$ cat src/rtl/cpu_pkg.sv
// Shared CPU constants: register file geometry, latency classes and their
// issue-to-forwardable distances.
package cpu_pkg;
  localparam int NUM_REGS = 16;
  localparam int REG_AW   = $clog2(NUM_REGS);
  localparam int LAT_LOAD = 2;
  localparam int LAT_MUL  = 4;
  localparam int CNT_W    = 3;

  typedef enum logic [1:0] {
    CLS_ALU  = 2'b00,
    CLS_LOAD = 2'b01,
    CLS_MUL  = 2'b10,
    CLS_RSVD = 2'b11
  } cls_e;

  // Countdown value loaded on issue (L-1); reserved class behaves as ALU.
  function automatic logic [CNT_W-1:0] cls_lat_m1(cls_e c);
    case (c)
      CLS_LOAD: cls_lat_m1 = CNT_W'(LAT_LOAD - 1);
      CLS_MUL:  cls_lat_m1 = CNT_W'(LAT_MUL - 1);
      default:  cls_lat_m1 = '0;
    endcase
  endfunction
endpackage

$ cat src/rtl/hazard_scoreboard_if.sv
// ID-stage <-> scoreboard bundle: decoded operands in, stall/issue/status out.
interface hazard_scoreboard_if;
  import cpu_pkg::*;
  logic                id_valid;
  logic [REG_AW-1:0]   id_rs1;
  logic                id_rs1_used;
  logic [REG_AW-1:0]   id_rs2;
  logic                id_rs2_used;
  logic [REG_AW-1:0]   id_rd;
  logic                id_we;
  logic [1:0]          id_class;
  logic                flush;
  logic                stall;
  logic                issue;
  logic [NUM_REGS-1:0] pending;
  logic [15:0]         stall_cycles;

  modport master (
    output id_valid, id_rs1, id_rs1_used, id_rs2, id_rs2_used, id_rd, id_we,
           id_class, flush,
    input  stall, issue, pending, stall_cycles
  );
  modport slave (
    input  id_valid, id_rs1, id_rs1_used, id_rs2, id_rs2_used, id_rd, id_we,
           id_class, flush,
    output stall, issue, pending, stall_cycles
  );
endinterface

$ cat src/rtl/hazard_scoreboard_reg_ready_ctr.sv
// Countdown to forwardable: load has priority over decrement, parks at zero.
module reg_ready_ctr
  import cpu_pkg::*;
(
  input  logic             clk,
  input  logic             rst_n,
  input  logic             load,
  input  logic [CNT_W-1:0] load_val,
  output logic [CNT_W-1:0] cnt
);
  always_ff @(posedge clk) begin
    if (!rst_n)          cnt <= '0;
    else if (load)       cnt <= load_val;
    else if (cnt != '0)  cnt <= cnt - 1'b1;
  end
endmodule

$ cat src/rtl/hazard_scoreboard.sv
// Per-register write-latency scoreboard; stalls ID on RAW, WAW and busy multiplier.
module hazard_scoreboard
  import cpu_pkg::*;
(
  input  logic clk,
  input  logic rst_n,
  hazard_scoreboard_if.slave sb
);
  logic [NUM_REGS-1:0][CNT_W-1:0] cnt;
  logic [CNT_W-1:0]               mul_cnt;
  logic [CNT_W-1:0]               lat_m1;
  cls_e                           cls;
  logic                           is_mul;
  logic                           rd_nz;
  logic                           raw_stall;
  logic [15:0]                    stall_ctr;

  assign cls    = cls_e'(sb.id_class);
  assign is_mul = (cls == CLS_MUL);
  assign lat_m1 = cls_lat_m1(cls);
  assign rd_nz  = (sb.id_rd != '0);

  for (genvar r = 0; r < NUM_REGS; r++) begin : g_reg
    if (r == 0) begin : g_r0
      assign cnt[r] = '0;
    end else begin : g_ctr
      reg_ready_ctr u_ctr (
        .clk      (clk),
        .rst_n    (rst_n),
        .load     (sb.issue & sb.id_we & (sb.id_rd == REG_AW'(r))),
        .load_val (lat_m1),
        .cnt      (cnt[r])
      );
    end
    assign sb.pending[r] = (cnt[r] != '0);
  end

  // A MUL occupies the multiplier whether or not it writes rd.
  reg_ready_ctr u_mul_busy (
    .clk      (clk),
    .rst_n    (rst_n),
    .load     (sb.issue & is_mul),
    .load_val (CNT_W'(LAT_MUL - 1)),
    .cnt      (mul_cnt)
  );

  // WAW: an older write still landing after this one would clobber it.
  always_comb begin
    raw_stall = 1'b0;
    if (sb.id_valid) begin
      raw_stall = (sb.id_rs1_used & (cnt[sb.id_rs1] != '0))
                | (sb.id_rs2_used & (cnt[sb.id_rs2] != '0))
                | (sb.id_we & rd_nz & (cnt[sb.id_rd] > lat_m1))
                | (is_mul & (mul_cnt != '0));
    end
  end

  assign sb.stall = raw_stall & ~sb.flush;
  assign sb.issue = sb.id_valid & ~sb.stall & ~sb.flush;

  always_ff @(posedge clk) begin
    if (!rst_n)                                 stall_ctr <= '0;
    else if (sb.stall && stall_ctr != 16'hFFFF) stall_ctr <= stall_ctr + 16'd1;
  end
  assign sb.stall_cycles = stall_ctr;
endmodule

$ cat src/flat_wrapper.sv
// flat-port wrapper written by rule: the top's interface ports become plain ports
module hazard_scoreboard_flat import cpu_pkg::*;
  (clk, rst_n, sb_id_valid, sb_id_rs1, sb_id_rs1_used, sb_id_rs2, sb_id_rs2_used, sb_id_rd, sb_id_we, sb_id_class, sb_flush, sb_stall, sb_issue, sb_pending, sb_stall_cycles);
  hazard_scoreboard_if sb_i ();
  input  logic clk;
  input  logic rst_n;
  input wire logic [$bits(sb_i.id_valid)-1:0] sb_id_valid;
  input wire logic [$bits(sb_i.id_rs1)-1:0] sb_id_rs1;
  input wire logic [$bits(sb_i.id_rs1_used)-1:0] sb_id_rs1_used;
  input wire logic [$bits(sb_i.id_rs2)-1:0] sb_id_rs2;
  input wire logic [$bits(sb_i.id_rs2_used)-1:0] sb_id_rs2_used;
  input wire logic [$bits(sb_i.id_rd)-1:0] sb_id_rd;
  input wire logic [$bits(sb_i.id_we)-1:0] sb_id_we;
  input wire logic [$bits(sb_i.id_class)-1:0] sb_id_class;
  input wire logic [$bits(sb_i.flush)-1:0] sb_flush;
  output wire logic [$bits(sb_i.stall)-1:0] sb_stall;
  output wire logic [$bits(sb_i.issue)-1:0] sb_issue;
  output wire logic [$bits(sb_i.pending)-1:0] sb_pending;
  output wire logic [$bits(sb_i.stall_cycles)-1:0] sb_stall_cycles;
  assign sb_i.id_valid = sb_id_valid;
  assign sb_i.id_rs1 = sb_id_rs1;
  assign sb_i.id_rs1_used = sb_id_rs1_used;
  assign sb_i.id_rs2 = sb_id_rs2;
  assign sb_i.id_rs2_used = sb_id_rs2_used;
  assign sb_i.id_rd = sb_id_rd;
  assign sb_i.id_we = sb_id_we;
  assign sb_i.id_class = sb_id_class;
  assign sb_i.flush = sb_flush;
  assign sb_stall = sb_i.stall;
  assign sb_issue = sb_i.issue;
  assign sb_pending = sb_i.pending;
  assign sb_stall_cycles = sb_i.stall_cycles;
  hazard_scoreboard u_core (.clk(clk), .rst_n(rst_n), .sb(sb_i));
endmodule
$ cat config.mk
export PLATFORM = ihp-sg13g2
export DESIGN_NAME = hazard_scoreboard_flat
export DESIGN_NICKNAME = d
export VERILOG_FILES = /design/src/rtl/cpu_pkg.sv /design/src/rtl/hazard_scoreboard_if.sv /design/src/rtl/hazard_scoreboard_reg_ready_ctr.sv /design/src/rtl/hazard_scoreboard.sv /design/src/flat_wrapper.sv
export SDC_FILE = /design/constraint.sdc
export NUM_CORES = 1
export LEC_CHECK = 0
export BUFFER_PORTS_ARGS = -buffer_cell sg13g2_buf_2
export CORE_MARGIN = 22
export CORE_UTILIZATION = 60
export DETAILED_ROUTE_END_ITERATION = 8
export HOLD_SLACK_MARGIN = 0.08
export PLACE_DENSITY = 0.94
export SYNTH_ARGS = -nofsm -noshare
export SYNTH_HDL_FRONTEND = slang
export SYNTH_HIERARCHICAL = 1
export SYNTH_SLANG_ARGS = --single-unit
$ cat constraint.sdc
create_clock -name clk -period 2.1 [get_ports clk]
set_input_delay 0.21 -clock clk [delete_from_list [all_inputs] [get_ports clk]]
set_output_delay 0.21 -clock clk [all_outputs]
set_load 0.03 [all_outputs]
# Word-level counts from Yosys, hierarchy flattened
# Index checks and enable logic that the tools add are counted.
dict set report totals {
  reg_bits 64
  mem_bits_rw 0
  latch_bits 0
  memories 0
  mem_bits_ro 0
  in_bits 21
}
dict set report op_classes {
  muxes 40
  multipliers 0
  n_reduce_logical 37
  n_bitwise 31
  n_lt_le_gt_ge 4
  eq_ne 18
  addsub 17
  div 0
  shifts 0
}
# operator count
set ops {}
lappend ops {{$mux 3} 33}
lappend ops {{$reduce_bool 3->1} 18}
lappend ops {{$sub 3x1->3 const B} 16}
lappend ops {{$bmux 3 s4} 3}
lappend ops {{$eq 4x4->1 const B} 8}
lappend ops {{$reduce_bool 2->1} 16}
lappend ops {{$and 1x1->1} 25}
lappend ops {{$add 16x1->16 const B} 1}
lappend ops {{$eq 4x3->1 const B} 4}
lappend ops {{$ne 16x16->1 const B} 1}
lappend ops {{$lt 4x5->1 const B} 3}
lappend ops {{$eq 4x2->1 const B} 2}
lappend ops {{$eq 4x1->1 const B} 1}
lappend ops {{$mux 2} 2}
lappend ops {{$pmux 2 s2} 1}
lappend ops {{$reduce_bool 4->1} 1}
lappend ops {{$gt 3x2->1} 1}
lappend ops {{$not 1->1} 3}
lappend ops {{$or 1x1->1} 3}
lappend ops {{$eq 2x1->1 const B} 1}
lappend ops {{$eq 2x2->1 const B} 1}
lappend ops {{$reduce_or 2->1} 1}
lappend ops {{$logic_and 1x1->1} 1}
lappend ops {{$mux 1} 1}

# Longest topological paths before layout
# Gate-level depths: netlist of the first run.
dict set report logic_depth {
  word_depth 15
  ltp_mapped 13
}

# By module
# The synthesis of the first run kept the hierarchy.
# module area_per_inst_um2 seq_area_each_um2 cells_per_inst n_inst
set modules_own_cells {}
lappend modules_own_cells {reg_ready_ctr 273.9 147.0 18 16}
lappend modules_own_cells {hazard_scoreboard 3606.8 783.8 270 1}

# Least setup slack after synthesis of the first run
# No wires, ideal clock.
dict set report synth_path {
  kind {in2reg}
  startpoint {input sb_id_class[0]}
  endpoint {register u_core.g_reg[2].g_ctr.u_ctr.cnt[1]}
  setup_time_ns 0.123
  setup_slack_ns 0.192
  arrival_ns 1.785
  cell_stages 11
  cell_sequence {nand2b_1 > inv_1 > nor4_1 > nor4_1 > nand4_1 > nor3_2 > buf_8 > and4_1 > inv_1 > o21ai_1 > a21oi_1}
}
dict set report synth_between {
  elab_chain_len 14
}
# element line_no
set synth_lines {}
lappend synth_lines {{from (decl)} flat_wrapper.sv:14} ;# input wire logic [$bits(sb_i.id_class)-1:0] sb_id_class;
lappend synth_lines {{$eq 2x2->1 / $eq 2x1->1 (equally long branches)} cpu_pkg.sv:19} ;# case (c)
lappend synth_lines {{$pmux 2 s2 (*)} cpu_pkg.sv:19}
lappend synth_lines {{via u_core.lat_m1[1]} hazard_scoreboard.sv:11} ;# logic [CNT_W-1:0] lat_m1;
lappend synth_lines {{$gt 3x2->1 (*)} hazard_scoreboard.sv:53} ;# | (sb.id_we & rd_nz & (cnt[sb.id_rd] > lat_m1))
lappend synth_lines {{$and 1x1->1 (*)} hazard_scoreboard.sv:53}
lappend synth_lines {{$or 1x1->1 (*)} hazard_scoreboard.sv:53}
lappend synth_lines {{$or 1x1->1 (*)} hazard_scoreboard.sv:54} ;# | (is_mul & (mul_cnt != '0));
lappend synth_lines {{$mux 1 (*)} hazard_scoreboard.sv:50} ;# if (sb.id_valid) begin
lappend synth_lines {{$and 1x1->1 (*)} hazard_scoreboard.sv:58} ;# assign sb.stall = raw_stall & ~sb.flush;
lappend synth_lines {{$not 1->1 (*)} hazard_scoreboard.sv:59} ;# assign sb.issue = sb.id_valid & ~sb.stall & ~sb.flush;
lappend synth_lines {{$and 1x1->1 (*) (2 in series)} hazard_scoreboard.sv:59}
lappend synth_lines {{via sb_issue} flat_wrapper.sv:17} ;# output wire logic [$bits(sb_i.issue)-1:0] sb_issue;
lappend synth_lines {{$and 1x1->1 (*) (2 in series)} hazard_scoreboard.sv:30} ;# .load (sb.issue & sb.id_we & (sb.id_rd == REG_AW'(r))),
lappend synth_lines {{$mux 3 / $reduce_bool 2->1 (equally long branches)} --}
lappend synth_lines {{to (signal assigned)} hazard_scoreboard_reg_ready_ctr.sv:13} ;# else if (load) cnt <= load_val;
lappend synth_lines {{to (signal assigned)} hazard_scoreboard_reg_ready_ctr.sv:14} ;# else if (cnt != '0) cnt <= cnt - 1'b1;
lappend synth_lines {{to (decl)} hazard_scoreboard_reg_ready_ctr.sv:9} ;# output logic [CNT_W-1:0] cnt
# Mark *: on every way through the listed nets, which the timed path passes. The rest lies on a longest branch.
# A chain may end at the register's enable or synchronous reset.

# Final worst setup path of the first run
dict set report layout_path {
  startpoint {register u_core.g_reg[10].g_ctr.u_ctr.cnt[1]}
  endpoint {output sb_stall}
}
dict set report layout_between {
  elab_chain_len 9
}
# element line_no
set layout_lines {}
lappend layout_lines {{from (decl)} hazard_scoreboard_reg_ready_ctr.sv:9}
lappend layout_lines {{from (signal assigned)} hazard_scoreboard_reg_ready_ctr.sv:13}
lappend layout_lines {{from (signal assigned)} hazard_scoreboard_reg_ready_ctr.sv:14}
lappend layout_lines {{branches (longest 5 deep; another with $gt 3x2->1)} --}
lappend layout_lines {{$or 1x1->1 (*)} hazard_scoreboard.sv:53}
lappend layout_lines {{$or 1x1->1 (*)} hazard_scoreboard.sv:54}
lappend layout_lines {{$mux 1 (*)} hazard_scoreboard.sv:50}
lappend layout_lines {{$and 1x1->1 (*)} hazard_scoreboard.sv:58}
lappend layout_lines {{to (decl)} flat_wrapper.sv:16} ;# output wire logic [$bits(sb_i.stall)-1:0] sb_stall;
# Every way passes the cells marked *. The select of a mux whose other input is x is not followed.

==> results_dict.tcl, run 1 <==
set metrics [dict create \
    outcome "finished with violations" \
    violations "fanout limit" \
    pre_cts_ws_ps 3.99 \
    path_clk_slew_ps 30 \
    core_area_um2 13100 \
    crit_family "simple AND/OR/NAND/NOR gates" \
    overflow 0 \
    critPathMaxFanout 7 \
    ir_drop_uv 6000 \
    wl_um 18200 \
    drv_fanout 1 \
    hold_path_startpoint "sb_flush" \
    io_buffers 53 \
    drtAntennaViolNets 0 \
    ys_seq_area_share_pct 39.2 \
    path_buf_inv 3 \
    synth_area_per_cell_um2 14.3 \
    ioPinCount 55 \
    critPathMaxStageDelay_ps 230 \
    total_power_mw 2.80 \
    drive_gt1_share_pct 17.2 \
    synth_seq_cells 64 \
    grt_pass1_wl_um 28600 \
    setup_viol 0 \
    drt-pass1-iter-count 4 \
    synth_top_flop_cell "dfrbpq_1" \
    track_usage_pct 9.66 \
    start_kind "register" \
    rows 30 \
    grt_pass1_vias 4298 \
    synth_area_um2 7990 \
    ys_types 34 \
    viasPerCell 6.41 \
    grt-busiest-layer "Metal2" \
    finalCritPeriodShare_pct 97.2 \
    r2r_cells 12 \
    use_metal3_pct 13.5 \
    yosys_warnings 20 \
    crit_path_end_kind "output port" \
    synthCells 558 \
    dieWidth_um 159 \
    worst_pin_slew_ps 348 \
    first_iter_violations 526 \
    crit_chain "nor3_2, mux4_1, a221oi_1, nand4_1, nand4_1, buf_2, nor2_2, buf_8, nor2_1, buf_2" \
    hpwl_um 13500 \
    fill_cells 574 \
    num_vias 4667 \
    crit_required_ps 1890 \
    final_util_pct 74.1 \
    start_util_pct 61.2 \
    max_clock_freq_mhz 490 \
    slew-limit-headroom_pct 86.1 \
    power.density_nw_per_um2 289 \
    arrival_ps 1830 \
    whs_ps 175 \
    final_cell_mix "tiehi, o21ai_1, buf_2" \
    maxSlewViolCount 0 \
    crit_slowest_cell "mux4_1" \
    cts_sinks 64 \
    gp_congestion 0.516 \
    antenna_found_initial 0 \
    hold_depth 5 \
    clock_path_buffers 2 \
    taps 0 \
    hold_path_class "input pin to register" \
    final_nets 751 \
    antenna_cells 0 \
    rr_endpoint "u_core/g_reg[13].g_ctr.u_ctr/cnt[0]$_SDFFE_PN0P_" \
    synthToLayoutAreaGrowth_pct 21.2 \
    metal2_usage_pct 26.2 \
    cts_tree "built" \
    htree_levels 4 \
    critical_path_class "register to output port" \
    die_h_um 159 \
    p_leak_nw 271 \
    numCtsBuffers 17 \
    ff2ff_setup_slack_ps 60 \
    hold_viol_final 0 \
    r2r-start "u_core/g_reg[10].g_ctr.u_ctr/cnt[1]$_SDFFE_PN0P_" \
    use_metal4_pct 0.678 \
    worst_slack_ps 59.7 \
    layout_commonest_cell "tiehi" \
    hold-path-endpoint "u_core/sb.stall_cycles[14]$_SDFFE_PN0P_" \
    finClkSkew_ps 6.43 \
    wl_per_cell_um 25.0 \
    drc 0 \
    grt_start_max_net_pins 17 \
    cts_root_buffer "buf_4" \
    fp.dieArea_um2 25400 \
    period_minus_slack_ps 2040 \
    drv_cap 0 \
    clock_latency_ps 340 \
]
worst reg2reg max path: stages, from the launching register on:
cell,delay (ps)
dfrbpq_2,210
nor3_2,210
mux4_1,230
a221oi_1,80
nand4_1,80
nand4_1,190
buf_1,120
nor3_2,120
buf_1,190
and4_1,290
nor2_1,80
a22oi_1,80
nor2b_1,50
area by class of cell:
class / count / area, um^2 / area share, %
timing repair buffer: 103 / 891 / 9.20
clock buffer: 17 / 392 / 4.05
tie: 83 / 602 / 6.22
inverter: 44 / 240 / 2.47
multi-input combinational: 417 / 4400 / 45.4
sequential: 64 / 3160 / 32.6
timing repair:
item | 4_1_cts | 5_1_grt
hold buffers | 1 | 0
endpoints found under the hold margin | 1 | 0
pin swaps | 2 | 11
gates resized for setup | 12 | 23
setup buffers | 2 | 8
setup endpoints to repair | 10 | 14
cell usage after synthesis, types with 6 or more instances:
cell / number / share of area (%)
or2_2: 16 / 2.2
nor2_1: 47 / 4.3
inv_1: 44 / 3.0
a22oi_1: 23 / 3.1
and4_1: 17 / 3.1
a21oi_1: 48 / 5.5
dfrbpq_1: 64 / 39
mux4_1: 8 / 3.8
nor3_1: 25 / 2.8
tiehi: 17 / 1.5
nor2b_1: 26 / 3.0
nor4_1: 6 / 0.82
or3_1: 9 / 1.4
nand3_1: 11 / 1.2
nand4_1: 9 / 1.2
o21ai_1: 61 / 6.9
and2_1: 25 / 2.8
nand2_1: 41 / 3.7
nand2b_1: 8 / 0.91
mux2_1: 16 / 3.6
a21o_1: 6 / 0.95
worst max-delay path by stage:
stage / endpoint / cells past startpoint / startpoint
floorplan: u_core/g_reg[2].g_ctr.u_ctr/cnt[1]$_SDFFE_PN0P_ / 11 / sb_id_class[0]
finish: sb_stall / 10 / u_core/g_reg[10].g_ctr.u_ctr/cnt[1]$_SDFFE_PN0P_
CTS: sb_stall / 10 / u_core/g_reg[12].g_ctr.u_ctr/cnt[1]$_SDFFE_PN0P_
detailed placement: u_core/g_reg[1].g_ctr.u_ctr/cnt[1]$_SDFFE_PN0P_ / 11 / u_core/g_reg[8].g_ctr.u_ctr/cnt[0]$_SDFFE_PN0P_
global placement: sb_stall / 10 / u_core/g_reg[10].g_ctr.u_ctr/cnt[0]$_SDFFE_PN0P_
global route: sb_stall / 11 / u_core/g_reg[9].g_ctr.u_ctr/cnt[0]$_SDFFE_PN0P_
routing by layer:
layer | wire length, um | up-vias
Metal3 | 7130 | 336
Metal1 | - | 2267
Metal5 | 12 | -
Metal2 | 9310 | 2062
Metal4 | 1750 | 2
through the flow:
stage / instance area, um^2 / cells / TNS, ps
final: 9680 / 728 / 0
after global routing: 9680 / 728 / -1010
after CTS: 9550 / 720 / 0
after detailed placement: 9040 / 700 / 0
after global placement: 9040 / 700 / 0
after floorplan: 8460 / 623 / 0
power by group:
group | internal, mW | total [mW] | switching (mW)
registers | 1.66 | 1.66 | 0.00479
logic | 0.0872 | 0.220 | 0.133
clock network | 0.573 | 0.918 | 0.345
total | 2.32 | 2.80 | 0.483
registers in the layout (all words and copies together), names as in the netlist:
register and flops:
u_core/sb.stall_cycles 16, u_core/g.g_ctr.u_ctr/cnt 45, u_core/u_mul_busy/cnt 3
cells by family after synthesis:
family | Yosys count | synth area share, %
AND/OR/NAND/NOR | 251 | 29.2
other | 18 | 1.64
multiplexers | 24 | 7.45
buffers and inverters | 59 | 5.34
flip-flops | 64 | 39.2
AO/OA/AOI/OAI | 142 | 17.2
Note: power is estimated with default switching activity, not from simulation.
==> run 2, diff against run 1 <==
Settings changed: CELL_PAD_IN_SITES_DETAIL_PLACEMENT set to 0, CELL_PAD_IN_SITES_GLOBAL_PLACEMENT set to 1, CORE_UTILIZATION 60 to 47.
==> run 2 against run 1 <==
Net effect: the flow still finishes with violations (fanout limit); fmax is 4.5% higher; register-to-register slack better by 140 ps; design area up 1.1%; largest cell class unchanged; highest routed layer unchanged.
==> results_dict.tcl, run 2 (same netlist as run 1, synthesis figures left out) <==
set metrics [dict create \
    largest_reg_flops 45 \
    cts_tree "built" \
    final_nets 766 \
    worst_slack_ps 148 \
    max_clock_freq_mhz 512 \
    io_buffers 53 \
    cp-endpoint "sb_stall" \
    ir_drop_uv 2610 \
    crit_required_ps 1890 \
    numCtsBuffers 17 \
    grt_pass1_wl_um 28100 \
    final_cell_mix "tiehi, o21ai_1, buf_2" \
    wl_um 18000 \
    p_leak_nw 473 \
    gp_congestion 0.509 \
    power.density_nw_per_um2 289 \
    outcome "finished with violations" \
    grt_start_max_net_pins 17 \
    antenna_cells 0 \
    dieWidth_um 174 \
    setup_viol 0 \
    worst_pin_slew_ps 331 \
    finalCritPeriodShare_pct 92.9 \
    path_clk_slew_ps 40 \
    antenna_found_initial 0 \
    slew-limit-headroom_pct 86.8 \
    track_usage_pct 7.98 \
    ff2ff_setup_slack_ps 200 \
    postCtsHoldBufs 0 \
    rows 34 \
    first_iter_violations 279 \
    hpwl_um 14000 \
    pre_cts_ws_ps -33.6 \
    ioPinCount 55 \
    regMostFlops "u_core/g.g_ctr.u_ctr/cnt" \
    grt_setup_unrepaired "false" \
    drive_gt1_share_pct 16.2 \
    taps 0 \
    drc 0 \
    hold_depth 2 \
    maxSlewViolCount 0 \
    clock_latency_ps 330 \
    arrival_ps 1740 \
    total_power_mw 2.83 \
    start_util_pct 47.8 \
    layout_commonest_cell "tiehi" \
    cts_root_buffer "buf_4" \
    r2r-start "u_core/g_reg[2].g_ctr.u_ctr/cnt[1]$_SDFFE_PN0P_" \
    drv_fanout 1 \
    synthToLayoutAreaGrowth_pct 22.6 \
    drt-pass1-iter-count 6 \
    finClkSkew_ps 5.57 \
    crit_path_end_kind "output port" \
    rr_endpoint "u_core/g_reg[10].g_ctr.u_ctr/cnt[0]$_SDFFE_PN0P_" \
    cts_sinks 64 \
    viasPerCell 6.04 \
    clock_path_buffers 2 \
    overflow 0 \
    start_kind "register" \
    wl_per_cell_um 24.3 \
    hold_path_class "input pin to register" \
    hold_viol_final 0 \
    critPathMaxFanout 7 \
    htree_levels 4 \
    drv_cap 0 \
    period_minus_slack_ps 1950 \
    critical_path_class "register to output port" \
    crit_start "u_core/g_reg[10].g_ctr.u_ctr/cnt[1]$_SDFFE_PN0P_" \
    drtAntennaViolNets 0 \
    num_vias 4491 \
    core_area_um2 16700 \
    fp.dieArea_um2 30400 \
    r2r_cells 12 \
    die_h_um 174 \
    fill_cells 957 \
    grt_pass1_vias 4266 \
    violations "fanout limit" \
]
run 2: changes by cell type in the layout (fill, tap and decap cells not counted), sizes merged:
cell         before  now
buf             119  135
dlygate4sd3       1    0
run 2: cell type report:
class,instances,area [um^2],area share [%]
inverter,44,240,2.45
sequential,64,3150,32.1
timing repair buffer,118,1040,10.6
tie,83,602,6.15
clock buffer,17,392,4.00
multi-input combinational,417,4380,44.7
run 2: stage by stage:
step                      setup TNS (ps)  instances  area [um^2]  hold WS [ps]  utilization [%]
after detailed placement            -333        717         9220           303             55.1
after global routing                   0        743         9790          96.8             58.6
after CTS                              0        735         9660          94.0             57.8
after floorplan                        0        623         8460           287                -
after global placement                 0        717         9220           301             55.1
final                                  0        743         9790          89.7             58.6
run 2: power by group:
group	switching [mW]	internal, mW	total (mW)
logic	0.133	0.0963	0.229
clock network	0.369	0.573	0.942
registers	0.00430	1.66	1.66
total	0.507	2.32	2.83
run 2: timing repair:
item | 4_1_cts | 5_1_grt
endpoints found under the setup margin | 1 | 6
resized for setup | 9 | 15
pin swaps | 2 | 6
setup buffers | 1 | 8
run 2: worst min path at each step:
stage / slack [ps] / from / endpoint
CTS: 90 / rst_n / u_core/g_reg[13].g_ctr.u_ctr/cnt[0]$_SDFFE_PN0P_
detailed placement: 300 / u_core/u_mul_busy/cnt[2]$_SDFFE_PN0P_ / u_core/u_mul_busy/cnt[1]$_SDFFE_PN0P_
finish: 90 / rst_n / u_core/g_reg[13].g_ctr.u_ctr/cnt[0]$_SDFFE_PN0P_
global route: 100 / rst_n / u_core/g_reg[13].g_ctr.u_ctr/cnt[0]$_SDFFE_PN0P_
global placement: 300 / u_core/u_mul_busy/cnt[2]$_SDFFE_PN0P_ / u_core/u_mul_busy/cnt[1]$_SDFFE_PN0P_
floorplan: 290 / u_core/u_mul_busy/cnt[2]$_SDFFE_PN0P_ / u_core/u_mul_busy/cnt[1]$_SDFFE_PN0P_
run 2: critical path: stages, from the launching register on:
cell and delay, ps:
dfrbpq_2 210, nor3_1 50, buf_2 100, mux4_1 200
a221oi_1 150, nand4_1 190, nand4_1 90, buf_2 100
nor2_2 40, buf_8 90, nor2_1 60, buf_2 130
run 2: layer usage:
layer | global-route usage [%] | vias to the layer above | wire, um
Metal1 | - | 2291 | -
Metal2 | 20.4 | 2057 | 9640
Metal3 | 12.3 | 141 | 7700
Metal4 | 0.193 | 2 | 694
Metal5 | 0 | - | 6
==> run 3, diff against run 2 <==
Settings changed: CTS_BUF_LIST set to sg13g2_buf_8 sg13g2_buf_16, SETUP_SLACK_MARGIN set to 0.4.
==> run 3 against run 2 <==
Net effect: the flow still finishes with violations (fanout limit); power grew 27%; clock-buffer cell count unchanged; sequential share of layout area shrank 3.1 points; die area unchanged; sequential cell count stayed put; design area rose by 13%; first-iteration DRC count rose by 2.9%; combinational power is 33% higher; global-route usage is 0.40 points higher; critical path depth is the same; largest power group unchanged.
==> results_dict.tcl, run 3 (same netlist as run 1, synthesis figures left out) <==
set metrics [dict create \
    p_leak_nw 436 \
    hold_path_class "input pin to register" \
    wl_um 20000 \
    largest_reg_flops 45 \
    htree_levels 4 \
    critPathMaxStageDelay_ps 240 \
    clock_latency_ps 300 \
    ff2ff_setup_slack_ps 200 \
    ioPinCount 55 \
    cts_tree "built" \
    p_sw_uw 631 \
    cts_sinks 64 \
    internal_power_mw 2.97 \
    rows 34 \
    fill_cells 821 \
    drtAntennaViolNets 0 \
    outcome "finished with violations" \
    drive_gt1_share_pct 27.3 \
    grt_pass1_vias 4463 \
    layout_commonest_cell "buf_1" \
    drv_cap 0 \
    gp_congestion 0.521 \
    antenna_found_initial 0 \
    hold-path-endpoint "u_core/g_reg[11].g_ctr.u_ctr/cnt[0]$_SDFFE_PN0P_" \
    max_clock_freq_mhz 523 \
    whs_ps 131 \
    grt_setup_unrepaired "true" \
    hold_viol_final 0 \
    place_inst 700 \
    regMostFlops "u_core/g.g_ctr.u_ctr/cnt" \
    taps 0 \
    first_iter_violations 287 \
    power.density_nw_per_um2 326 \
    synthToLayoutAreaGrowth_pct 38.1 \
    wl_per_cell_um 25.0 \
    final_nets 806 \
    crit_slowest_cell "dfrbpq_1" \
    final_cell_count_no_fill 798 \
    grt_pass1_wl_um 29500 \
    ir_drop_uv 11600 \
    hold_depth 2 \
    postCtsHoldBufs 0 \
    rr_endpoint "u_core/g_reg[12].g_ctr.u_ctr/cnt[1]$_SDFFE_PN0P_" \
    period_minus_slack_ps 1910 \
    critPathMaxFanout 7 \
    start_kind "register" \
    dieWidth_um 174 \
    clock_path_buffers 2 \
    core_area_um2 16700 \
    finClkSkew_ps 8.33 \
    final_util_pct 66.0 \
    worst_pin_slew_ps 391 \
    antenna_cells 0 \
    final_cell_mix "buf_1, tiehi, buf_2" \
    arrival_ps 1700 \
    clkPwrFrac_pct 45.3 \
    drv_fanout 1 \
    tns_ps 0 \
    track_usage_pct 8.38 \
    r2r-start "u_core/g_reg[1].g_ctr.u_ctr/cnt[2]$_SDFFE_PN0P_" \
    netSwitchingFraction_pct 17.5 \
    drt-pass1-iter-count 4 \
    num_vias 4842 \
    crit_start "u_core/g_reg[1].g_ctr.u_ctr/cnt[2]$_SDFFE_PN0P_" \
    slew-limit-headroom_pct 84.4 \
    crit_family "simple AND/OR/NAND/NOR gates" \
    cts_root_buffer "buf_8" \
    hpwl_um 13600 \
    die_h_um 174 \
    io_buffers 53 \
    path_clk_slew_ps 30 \
    placed_area_um2 9070 \
    crit_path_end_kind "output port" \
    crit_chain "nor4_1, a21oi_2, a21o_1, a22oi_1, nand4_1, buf_1, buf_2, nor2_2, buf_2, nor2_2, buf_8" \
    setup_viol 0 \
    power_frac_comb_pct 8.5 \
    maxSlewViolCount 0 \
    fp.dieArea_um2 30400 \
    fin_area_um2 11000 \
    grt_start_max_net_pins 17 \
    crit_required_ps 1890 \
    hold_path_startpoint "rst_n" \
    p_seq_share_pct 46.2 \
    critical_path_class "register to output port" \
    numCtsBuffers 17 \
    overflow 0 \
    finalCritPeriodShare_pct 91.1 \
    start_util_pct 47.8 \
    drc 0 \
    violations "fanout limit" \
    r2r_cells 13 \
    viasPerCell 6.07 \
    path_buf_inv 4 \
]
## run 3: changes by cell type in the layout (fill, tap and decap cells not counted), moves of 11 or more
cell      delta
buf_1       +29
dfrbpq_1    -29
dfrbpq_2    +29
buf_16      +21
inv_2       +17
and4_1      -15
and4_2      +15
buf_8       -11
## run 3: repair_timing
action | in CTS | in global routing
gates resized for setup | 80 | 55
pin swaps | 28 | 42
setup buffers | 30 | 36
setup endpoints to repair | 64 | 65
## run 3: how the worst max path moves through the flow
stage	to	cells after the start
finish	sb_stall	11
global route	sb_stall	11
CTS	u_core/g_reg[10].g_ctr.u_ctr/cnt[0]$_SDFFE_PN0P_	13
detailed placement	u_core/g_reg[11].g_ctr.u_ctr/cnt[1]$_SDFFE_PN0P_	12
global placement	u_core/g_reg[14].g_ctr.u_ctr/cnt[1]$_SDFFE_PN0P_	13
floorplan	u_core/g_reg[3].g_ctr.u_ctr/cnt[1]$_SDFFE_PN0P_	11
## run 3: metrics by stage
step	worst slack, ps	power, mW
CTS	272	3.56
floorplan	336	1.81
detailed placement	52.9	1.88
global placement	117	1.88
global route	108	3.71
finish	187	3.60
## run 3: power by group through the flow
stage	Clock, mW	Combinational (mW)	Sequential [mW]
after CTS	1.65	0.248	1.66
after detailed placement	0	0.206	1.68
after global routing	1.72	0.326	1.66
after floorplan	0	0.135	1.68
after global placement	0	0.204	1.68
final	1.63	0.305	1.66
## run 3: cell type report
cell class / instances / area [um^2] / share of cell area (%)
clock inverter: 15 / 81.6 / 0.740
tie: 83 / 602 / 5.46
clock buffer: 17 / 749 / 6.79
inverter: 44 / 270 / 2.45
sequential: 64 / 3200 / 29.0
timing repair buffer: 158 / 1580 / 14.3
multi-input combinational: 417 / 4560 / 41.3
## run 3: metal layers
metal	global-route usage, %	share of wire (%)	up-vias	routed length, um
Metal1	-	-	2394	-
Metal4	0.0743	6.2	2	1240
Metal3	12.7	42	215	8330
Metal2	21.8	52	2231	10400
Metal5	0	0.0050	-	1
